`config.mk`:
```
export PLATFORM = ihp-sg13g2
export DESIGN_NAME = biu_prefetch_queue
export DESIGN_NICKNAME = d
export VERILOG_FILES = /design/src/rtl/biu_prefetch_queue.sv
export SDC_FILE = /design/constraint.sdc
export NUM_CORES = 1
export LEC_CHECK = 0
export ABC_AREA = 1
export BUFFER_PORTS_ARGS = -buffer_cell sg13g2_buf_2
export CAP_MARGIN = 5
export CELL_PAD_IN_SITES_DETAIL_PLACEMENT = 2
export CELL_PAD_IN_SITES_GLOBAL_PLACEMENT = 2
export CORE_MARGIN = 22
export CORE_UTILIZATION = 37
export DETAILED_ROUTE_END_ITERATION = 10
export PLACE_DENSITY_LB_ADDON = 0.1
export SLEW_MARGIN = 40
export SYNTH_ARGS = -nofsm -noshare
export SYNTH_HDL_FRONTEND = slang
export SYNTH_SLANG_ARGS = --single-unit
```
`constraint.sdc`:
```
create_clock -name CLK -period 5.85 [get_ports CLK]
set_input_delay 1.17 -clock CLK [delete_from_list [all_inputs] [get_ports CLK]]
set_output_delay 1.17 -clock CLK [all_outputs]
set_load 0.02 [all_outputs]
```
`src/rtl/biu_prefetch_queue.sv`:
```
// Bus-interface prefetch unit for the 8088/8086: forms CS:FIP fetch addresses,
// runs a request/acknowledge fetch engine and holds fetched bytes in a circular queue.
module biu_prefetch_queue #(
  parameter int BUS_BYTES = 1,
  parameter int DEPTH     = 4,
  parameter int OUT_BYTES = 4
) (
  input  logic                           CLK,
  input  logic                           RST,
  input  logic [15:0]                    CS,
  input  logic                           IP_LOAD,
  input  logic [15:0]                    IP_NEW,
  input  logic                           EU_REQ,
  output logic                           MEM_REQ,
  output logic [19:0]                    MEM_ADDR,
  output logic [BUS_BYTES-1:0]           MEM_BE,
  input  logic                           MEM_ACK,
  input  logic [8*BUS_BYTES-1:0]         MEM_RDATA,
  input  logic [$clog2(OUT_BYTES+1)-1:0] POP,
  output logic [8*OUT_BYTES-1:0]         Q_OUT,
  output logic [$clog2(DEPTH+1)-1:0]     Q_COUNT,
  output logic [15:0]                    HEAD_IP,
  output logic                           UNDERRUN
);
  localparam int PW = $clog2(DEPTH);
  localparam int CW = $clog2(DEPTH + 1);

  typedef enum logic [1:0] {IDLE, REQ, DRAIN} state_t;
  state_t state;

  logic [7:0]           store [DEPTH];
  logic [PW-1:0]        rd_ptr;
  logic [PW-1:0]        wr_ptr;
  logic [15:0]          fip;

  logic [1:0]           fetch_size;
  logic [BUS_BYTES-1:0] be_next;
  logic [19:0]          addr_next;
  logic                 room_ok;
  logic                 write_en;
  logic [1:0]           write_count;
  logic [7:0]           write_lo;
  logic [7:0]           write_hi;
  logic [CW-1:0]        pop_eff;
  logic                 pop_over;

  // An odd FIP on a 16-bit bus fetches only the upper lane so the next fetch is aligned.
  always_comb begin
    fetch_size = 2'd1;
    be_next    = '1;
    if (BUS_BYTES == 2) begin
      if (fip[0]) be_next[0] = 1'b0;
      else        fetch_size = 2'd2;
    end
    addr_next = {CS, 4'h0} + {4'h0, fip};
    if (BUS_BYTES == 2) addr_next[0] = 1'b0;
    room_ok = (DEPTH - int'(Q_COUNT)) >= int'(fetch_size);
  end

  always_comb begin
    write_en    = (state == REQ) && MEM_ACK && !IP_LOAD;
    write_lo    = MEM_BE[0] ? MEM_RDATA[7:0] : MEM_RDATA[8*BUS_BYTES-1 -: 8];
    write_hi    = MEM_RDATA[8*BUS_BYTES-1 -: 8];
    write_count = (BUS_BYTES == 2 && MEM_BE == '1) ? 2'd2 : 2'd1;
    if (!write_en) write_count = 2'd0;
    if (int'(POP) > int'(Q_COUNT)) begin
      pop_over = 1'b1;
      pop_eff  = Q_COUNT;
    end else begin
      pop_over = 1'b0;
      pop_eff  = CW'(POP);
    end
  end

  // A request, once issued, is never abandoned on the bus; a flush only marks it for discard.
  always_ff @(posedge CLK or negedge RST) begin
    if (!RST) begin
      state    <= IDLE;
      MEM_REQ  <= 1'b0;
      MEM_ADDR <= '0;
      MEM_BE   <= '0;
      fip      <= '0;
    end else begin
      case (state)
        IDLE: begin
          if (!IP_LOAD && !EU_REQ && room_ok) begin
            state    <= REQ;
            MEM_REQ  <= 1'b1;
            MEM_ADDR <= addr_next;
            MEM_BE   <= be_next;
          end
        end
        REQ: begin
          if (MEM_ACK) begin
            state   <= IDLE;
            MEM_REQ <= 1'b0;
            fip     <= fip + 16'(fetch_size);
          end else if (IP_LOAD) begin
            state <= DRAIN;
          end
        end
        DRAIN: begin
          if (MEM_ACK) begin
            state   <= IDLE;
            MEM_REQ <= 1'b0;
          end
        end
        default: begin
          state   <= IDLE;
          MEM_REQ <= 1'b0;
        end
      endcase
      if (IP_LOAD) fip <= IP_NEW;
    end
  end

  always_ff @(posedge CLK or negedge RST) begin
    if (!RST) begin
      rd_ptr   <= '0;
      wr_ptr   <= '0;
      Q_COUNT  <= '0;
      HEAD_IP  <= '0;
      UNDERRUN <= 1'b0;
      for (int i = 0; i < DEPTH; i++) store[i] <= 8'h00;
    end else if (IP_LOAD) begin
      rd_ptr   <= '0;
      wr_ptr   <= '0;
      Q_COUNT  <= '0;
      HEAD_IP  <= IP_NEW;
      UNDERRUN <= 1'b0;
    end else begin
      if (write_en) begin
        store[wr_ptr] <= write_lo;
        if (write_count == 2'd2) store[wr_ptr + PW'(1)] <= write_hi;
      end
      wr_ptr   <= wr_ptr + PW'(write_count);
      rd_ptr   <= rd_ptr + PW'(pop_eff);
      Q_COUNT  <= Q_COUNT + CW'(write_count) - pop_eff;
      HEAD_IP  <= HEAD_IP + 16'(pop_eff);
      UNDERRUN <= pop_over;
    end
  end

  // Bytes beyond the valid count read as zero so stale entries never leak to the EU.
  always_comb begin
    Q_OUT = '0;
    for (int i = 0; i < OUT_BYTES; i++) begin
      if (i < int'(Q_COUNT)) Q_OUT[8*i +: 8] = store[rd_ptr + PW'(i)];
    end
  end

endmodule

```
==> qor.yml, run 1 <==
post-route-period-util_pct: 53.5
grt_max_degree: 17
antenna_found_initial: 0
insertion_delay_ns: 0.30
layout.nets: 983
critPathLaunchType: "input pin"
die-area_mm2: 0.0444
max_freq_ghz: 0.319
crit_arrival_ns: 3.31
post_drt_wl_per_cell_um: 28.7
post-route-min-period_ns: 3.13
grt_use_total_pct: 8.20
worstReg2RegStart: "Q_COUNT[2]$_DFF_PN0_"
cts_htree_levels: 4
worst_pin_slew_ns: 0.470
final.setup.worst_slack_ns: 2.72
drtIter0Drc: 181
yosysMostFrequentCell: "nand2_1"
path_class: "input pin to register"
synthTopCellsByArea: "dfrbpq_1 (46%), nand2_1 (13%), o21ai_1 (8.9%)"
min_from: "MEM_BE$_DFFE_PN0P_"
cp_max_fo: 5
synth_seq_cells: 96
cts_root_buf: "buf_8"
finalSetupTns_ns: 0
cts_tree: "done"
comb_power_share_pct: 31.9
ys_types: 27
first_global_vias: 6180
postCtsSetupRepairBufs: 0
num_rows: 43
maxSlewViolCount: 0
initial_core_util_pct: 38.1
drive_gt1_share_pct: 17.1
clock_path_buffers: 2
ant_nets: 0
post_cts_resized: 0
grt_pass1_wl_um: 42300
pre_cts_ws_ns: 2.45
critPathMaxStageDelay_ns: 0.28
path_cells: "buf_2 > inv_2 > nand2_2 > nand3_1 > nand2_2 > nand2_2 > nand2_2 > nand2_2 > nor2_2 > a21oi_2 > nor2b_2 > nor2b_2 > nor3_2 > nand4_1 > nor3_2 > nand3_1 > nor3_2 > nand2_2 > nand2_2 > nand3_1 > nand2_1"
synthTopCellsByCount: "nand2_1 (190), o21ai_1 (101), dfrbpq_1 (96)"
die_y_um: 211
rsz0062_at_grt: "no"
ys_seq_area_share_pct: 45.8
utilization_pct: 45.4
intPower_uw: 1800
grt-ovfl-total: 0
status: "finished, violations left"
taps: 0
hold_path_class: "register to register"
cp_slowest_cell: "nand4_1"
synth_top_area_share_pct: 45.8
die_w_um: 211
drt-pass1-iter-count: 4
synth_top_flop_cell: "dfrbpq_1"
p_sw_uw: 823
violations: "max-fanout violations"
clkTransAtPathRegs_ns: 0.03
clock-sinks: 96
synth_nets: 820
drv_fanout: 1
setup_viol: 0
multi_input_area_mm2: 0.00481
crit_top_cell: "nand2_2"
leakagePower_uw: 0.958
required_ns: 6.03
yosysWarnings: 1
wl_um: 26800
slew_headroom_pct: 81.3
vias: 5505
cap_viol_max_count: 0
io_pins: 122
power.density_mw_per_mm2: 214
syn_avg_cell_area_um2: 13.3
p_clk_share_pct: 23.1
via_per_inst: 5.90
p_sw_share_pct: 31.4
cts_hold_buf: 0
fillers: 1848
netlist_instances: 772
area_delta_synth_final_pct: 19.3
diodes: 0
crit_start: "POP[1]"
yosys.area.top_type: "dfrbpq_1"
regArea_mm2: 0.00470
fp.coreArea_mm2: 0.0270
end_kind: "register"
fin_skew_ns: 0.00781
portBuffers: 121
seqPwrFrac_pct: 45.0
gp_congestion: 0.551
dpl.hpwl_um: 22400
cts_buffers: 17
peakVddDrop_mv: 3.16
syn_area_mm2: 0.0103
drc: 0
report.final.hold_viol_count: 0
critical path: cells and delay by family:
family / cells / cell delay, ns
buf+inv: 2 / 0.11
simple gates: 18 / 1.97
compound gates: 1 / 0.05
routing by layer:
metal	wire [um]	part of all wire, %	up-vias	global-route usage, %
Metal2	15000	56	2586	21.3
Metal3	11500	43	47	12.5
Metal5	0	0	-	0
Metal4	232	0.87	0	0
Metal1	-	-	2872	-
path summary, 6_finish.rpt:
check,to,slack (ns),cells after the start
max in group asynchronous,store[21]$_DFFE_PN0P_,3.99,4
hold reg to reg,MEM_BE$_DFFE_PN0P_,0.28,1
hold / removal,MEM_BE$_DFFE_PN0P_,0.28,1
min in group asynchronous,MEM_REQ$_DFFE_PN0P_,1.12,1
setup / recovery,HEAD_IP[15]$_DFF_PN0_,2.72,21
setup reg to reg,HEAD_IP[15]$_DFF_PN0_,3.23,19
cell usage in the layout (no fill, tap or decap), types with 16 or more instances in the layout:
cell      count
buf_1        55
o21ai_1     101
xnor2_1      20
a21oi_1      72
nor2_1       64
buf_2       121
nand3_1      26
dfrbpq_1     96
inv_1        90
nand2_1     190
buf_16       16
logic make-up (layout without fill, tap and decap cells):
group	Yosys count	in the layout	synth area share, %
simple gates	338	338	26.0
compound gates	187	187	16.8
buf+inv	123	284	7.40
flops	96	96	45.8
xor+xnor	28	28	3.96
power by group through the flow:
| stage | clock network [uW] | registers, uW | logic (uW) |
|---|---|---|---|
| after floorplan | 0 | 1210 | 491 |
| after global placement | 0 | 1180 | 807 |
| after detailed placement | 0 | 1190 | 842 |
| after CTS | 615 | 1180 | 849 |
| after global routing | 641 | 1190 | 934 |
| final | 606 | 1180 | 835 |
cell type report:
cell class	count	share of cell area, %
Multi-Input combinational cell	553	39.2
Inverter	91	4.06
Clock buffer	17	6.11
Sequential cell	96	38.4
Timing Repair Buffer	176	12.2
flip-flops by register name, indices dropped and copies added (netlist names):
register  flops
MEM_ADDR     20
UNDERRUN      1
rd_ptr        2
Q_COUNT       3
MEM_BE        1
store        32
state         2
HEAD_IP      16
fip          16
wr_ptr        2
MEM_REQ       1
metrics by stage:
stage | power, uW | cells | hold WS, ns | instance area [um^2]
final | 2620 | 933 | 0.285 | 12300
after global routing | 2770 | 933 | 0.312 | 12300
after CTS | 2650 | 933 | 0.287 | 12300
after detailed placement | 2030 | 916 | 0.276 | 11500
after global placement | 1990 | 916 | 0.274 | 11500
after floorplan | 1700 | 772 | 0.268 | 10300
No activity file was read; power rests on OpenSTA's default activity.
==> inputs of run 2 (changes only) <==
- ABC_AREA: 1 -> 0
- CORE_UTILIZATION: 37 -> 35
- clock period: 5.85 -> 2.8 ns (I/O delays scaled with it)
==> run 2 against run 1 <==
Against the previous run:
- the flow still finishes with violations (max-fanout violations)
- global-route usage is 1.1 points lower
- combinational power up 98%
- non-clock buffer count decreased by 11
- setup slack lost 2.1 ns
- sequential power rose by 110%
- worst hold slack got worse by 0.0051 ns
- final cell count decreased by 23%
- via count is 15% lower
- sequential share of layout area fell by 0.92 points
==> qor.yml, run 2 <==
crit_top_cell: "buf_2"
report.final.hold_viol_count: 0
clock-sinks: 96
critPathMaxStageDelay_ns: 0.32
syn_area_mm2: 0.0107
cp_slowest_cell: "dfrbpq_1"
clkTransAtPathRegs_ns: 0.03
cts_buffers: 17
clock_path_buffers: 2
grt-ovfl-total: 0
synthTopCellsByCount: "dfrbpq_1 (96), mux2_1 (53), o21ai_1 (46)"
largest_reg_flops: 32
finalSetupTns_ns: 0
grt_use_total_pct: 7.08
drv_fanout: 1
portBuffers: 121
first_global_vias: 5178
crit_arrival_ns: 1.65
die-area_mm2: 0.0480
taps: 0
antenna_found_initial: 0
grt_max_degree: 17
post-route-period-util_pct: 79.1
layout.nets: 772
rsz0062_at_grt: "no"
yosysWarnings: 1
top_register: "store"
pre_cts_ws_ns: 0.439
grt_pass1_wl_um: 38700
required_ns: 2.24
crit_family: "buffers and inverters"
utilization_pct: 41.3
synth_seq_cells: 96
final_cells: 722
synth_nets: 630
area_delta_synth_final_pct: 17.0
status: "finished, violations left"
ys_seq_area_share_pct: 43.8
path_class: "register to primary output"
drtIter0Drc: 160
synthTopCellsByArea: "dfrbpq_1 (44%), mux4_1 (11%), mux2_1 (9.0%)"
fin_area_mm2: 0.0126
path_cells: "buf_1 > buf_2 > mux4_1 > nor2b_1 > buf_2"
yosys.area.top_type: "dfrbpq_1"
synth_top_area_share_pct: 43.8
violations: "max-fanout violations"
netlist_instances: 582
final_common_cell: "buf_2"
cts_tree: "done"
maxSlewViolCount: 0
fp.coreArea_mm2: 0.0304
initial_core_util_pct: 35.3
power.density_mw_per_mm2: 432
setup_viol: 0
cts_root_buf: "buf_8"
dp.cells: 705
cap_viol_max_count: 0
ant_nets: 0
syn_avg_cell_area_um2: 18.4
drive_gt1_share_pct: 20.8
hold_path_class: "register to register"
dpl.hpwl_um: 20300
critPathLaunchType: "register"
insertion_delay_ns: 0.30
fin_skew_ns: 0.0107
cts_htree_levels: 4
slew_headroom_pct: 70.1
vias: 4668
placed_cell_area_mm2: 0.0118
post_cts_resized: 0
ys_types: 38
wl_um: 25200
wl_metal2_um: 14600
max_freq_ghz: 0.452
io_pins: 122
cp_max_fo: 8
final_cell_mix: "buf_2 (124), dfrbpq_1 (96), mux2_1 (53)"
wl_metal3_um: 10500
reg_top3: "store: 32 flops, MEM_ADDR: 20 flops"
diodes: 0
synth_top_flop_cell: "dfrbpq_1"
leakagePower_uw: 1.17
die_w_um: 219
num_rows: 46
yosysMostFrequentCell: "dfrbpq_1"
postCtsSetupRepairBufs: 0
peakVddDrop_mv: 9.51
via_per_inst: 6.47
end_kind: "primary output"
drc: 0
drt-pass1-iter-count: 4
final.setup.worst_slack_ns: 0.587
cts_hold_buf: 0
post-route-min-period_ns: 2.21
post_drt_wl_per_cell_um: 34.9
worst_pin_slew_ns: 0.750
die_y_um: 219
gp_congestion: 0.566
wl_metal4_um: 121
path_buf_inv: 3
## run 2: where the power goes
part,total (uW),switching (uW),internal (uW)
clock network,1280,419,855
logic,1650,766,886
registers,2490,216,2280
## run 2: layer usage
metal / track usage, % / part of all wire [%]
Metal2: 18.8 / 58
Metal3: 10.5 / 42
Metal4: 0 / 0.48
Metal5: 0 / 0
## run 2: final cells by class
cell class	count	area (um^2)
Fill cell	1970	17800
Sequential cell	96	4700
Timing Repair Buffer	165	1420
Multi-Input combinational cell	420	5550
Clock buffer	17	749
Inverter	24	131
## run 2: final timing paths
kind	cells past startpoint	end	startpoint	slack, ns
max reg2reg	10	HEAD_IP[10]$_DFF_PN0_	Q_COUNT[2]$_DFF_PN0_	0.70
max in group asynchronous	3	fip[0]$_DFFE_PN0P_	RST	1.73
min in group asynchronous	2	store[1]$_DFFE_PN0P_	RST	0.72
max	5	Q_OUT[5]	rd_ptr[0]$_DFF_PN0_	0.59
min	1	MEM_BE$_DFFE_PN0P_	MEM_BE$_DFFE_PN0P_	0.28
min reg2reg	1	MEM_BE$_DFFE_PN0P_	MEM_BE$_DFFE_PN0P_	0.28
## run 2: cells by family (layout without fill, tap and decap cells)
group / count (synthesis) / count (layout) / synth area share [%]
XOR/XNOR: 63 / 63 / 8.52
multiplexers: 85 / 85 / 20.3
AND/OR/NAND/NOR: 183 / 183 / 14.9
buffers and inverters: 66 / 206 / 4.45
flip-flops: 96 / 96 / 43.8
AO/OA/AOI/OAI: 89 / 89 / 7.98
## run 2: per-stage QoR
stage | hold WS (ns) | power, uW
final | 0.280 | 5420
after global routing | 0.299 | 5670
after CTS | 0.286 | 5470
after detailed placement | 0.275 | 4190
after global placement | 0.274 | 4130
after floorplan | 0.302 | 3660
==> inputs of run 3 (changes only) <==
- CORE_UTILIZATION: 35 -> 38
- clock period: 2.8 -> 2.22 ns (I/O delays scaled with it)
==> run 3 against run 2 <==
Against the previous run:
- the run still ends with max-fanout violations unresolved
- register-to-register slack worse by 0.39 ns
- critical path depth down 1
- sequential share of layout area down 0.21 points
- clock skew down 0.00067 ns
- core utilization up 4.0 points
==> qor.yml, run 3 (synthesis gave the netlist of run 2 again) <==
drt-pass1-iter-count: 4
insertion_delay_ns: 0.30
end_kind: "primary output"
grt_pass1_wl_um: 38100
fillers: 1764
drtIter0Drc: 208
fp.coreArea_mm2: 0.0279
cp_max_fo: 8
grt-ovfl-total: 0
area_delta_synth_final_pct: 17.7
fin_skew_ns: 0.0101
status: "finished, violations left"
clkTransAtPathRegs_ns: 0.03
die-area_mm2: 0.0450
die_y_um: 212
diodes: 0
antenna_found_initial: 0
maxSlewViolCount: 0
rsz0062_at_grt: "no"
hold_path_class: "register to register"
dpl.hpwl_um: 19800
largest_reg_flops: 32
max_freq_ghz: 0.522
die_w_um: 212
top_register: "store"
cap_viol_max_count: 0
io_pins: 122
initial_core_util_pct: 38.5
cts_htree_levels: 4
wl_um: 24600
grt_use_total_pct: 7.51
cts_hold_buf: 0
required_ns: 1.78
layout.nets: 779
post-route-period-util_pct: 86.4
portBuffers: 121
via_per_inst: 6.22
setup_viol: 0
post-route-min-period_ns: 1.92
leakagePower_uw: 1.01
gp_congestion: 0.562
worst_pin_slew_ns: 0.448
critPathLaunchType: "register"
finalSetupTns_ns: 0
crit_arrival_ns: 1.47
power.density_mw_per_mm2: 541
num_rows: 44
first_global_vias: 5206
drive_gt1_share_pct: 21.0
grt_max_degree: 17
peakVddDrop_mv: 10.1
cts_root_buf: "buf_8"
drc: 0
ant_nets: 0
drv_fanout: 1
final.setup.worst_slack_ns: 0.303
report.final.hold_viol_count: 0
cts_buffers: 17
final_cell_mix: "buf_2 (124), dfrbpq_1 (95), mux2_1 (53)"
vias: 4536
taps: 0
path_class: "register to primary output"
clock_path_buffers: 2
post_drt_wl_per_cell_um: 33.7
cts_tree: "done"
final_common_cell: "buf_2"
reg_top3: "store: 32 flops, MEM_ADDR: 20 flops"
pre_cts_ws_ns: 0.0497
clock-sinks: 96
violations: "max-fanout violations"
slew_headroom_pct: 82.1
-- run 3: cell count changes in the layout (fill, tap and decap cells not counted) --
cell | previous run | this run
buf_4 | 0 | 1
buf_1 | 41 | 46
buf_8 | 1 | 2
dfrbpq_2 | 0 | 1
dfrbpq_1 | 96 | 95
-- run 3: timing repair --
item / 4_1_cts / 5_1_grt
resized for setup: 0 / 1
endpoints found under the setup margin: 0 / 1
setup buffers: 0 / 0
-- run 3: area by class of cell --
cell class / instances / area [um^2] / area share, %
clock buffer: 17 / 749 / 5.93
inverter: 24 / 131 / 1.03
multi-input combinational: 420 / 5550 / 43.9
sequential: 96 / 4700 / 37.2
timing repair buffer: 172 / 1500 / 11.8
-- run 3: routing by layer --
metal	track usage [%]	up-vias	wire, um
Metal1	-	2432	-
Metal2	20.3	2086	14700
Metal3	10.8	18	9790
Metal5	0	-	0
Metal4	0	0	101
-- run 3: final timing paths --
path,from,endpoint,slack (ns),depth (start not counted)
worst min-delay path,MEM_BE$_DFFE_PN0P_,MEM_BE$_DFFE_PN0P_,0.29,1
worst min register to register,MEM_BE$_DFFE_PN0P_,MEM_BE$_DFFE_PN0P_,0.29,1
worst max-delay path,rd_ptr[0]$_DFF_PN0_,Q_OUT[14],0.30,4
worst max register to register,Q_COUNT[1]$_DFF_PN0_,HEAD_IP[9]$_DFF_PN0_,0.31,12
min in group asynchronous,RST,MEM_ADDR[9]$_DFFE_PN0P_,0.42,1
max in group asynchronous,RST,HEAD_IP[13]$_DFF_PN0_,1.27,3
-- run 3: worst max-delay path, stage by stage, from the launching register on --
cell      delay, ns
dfrbpq_1       0.34
buf_1          0.33
mux4_1         0.30
nor2b_1        0.08
buf_2          0.12
-- run 3: stage by stage --
| stage | cells | util, % | power, uW | cell area (um^2) | hold slack, ns |
|---|---|---|---|---|---|
| 6_report | 729 | 45.3 | 6840 | 12600 | 0.287 |
| 5_1_grt | 729 | 45.3 | 7150 | 12600 | 0.299 |
| 4_1_cts | 729 | 45.3 | 6920 | 12600 | 0.290 |
| 3_5_place_dp | 712 | 42.6 | 5290 | 11900 | 0.282 |
| 3_3_place_gp | 712 | 42.6 | 5210 | 11900 | 0.276 |
| 2_1_floorplan | 582 | - | 4610 | 10700 | 0.302 |
-- run 3: report_power, final --
part,switching [uW],internal (uW)
clock,525,1080
combinational,966,1130
sequential,261,2870
total,1750,5090
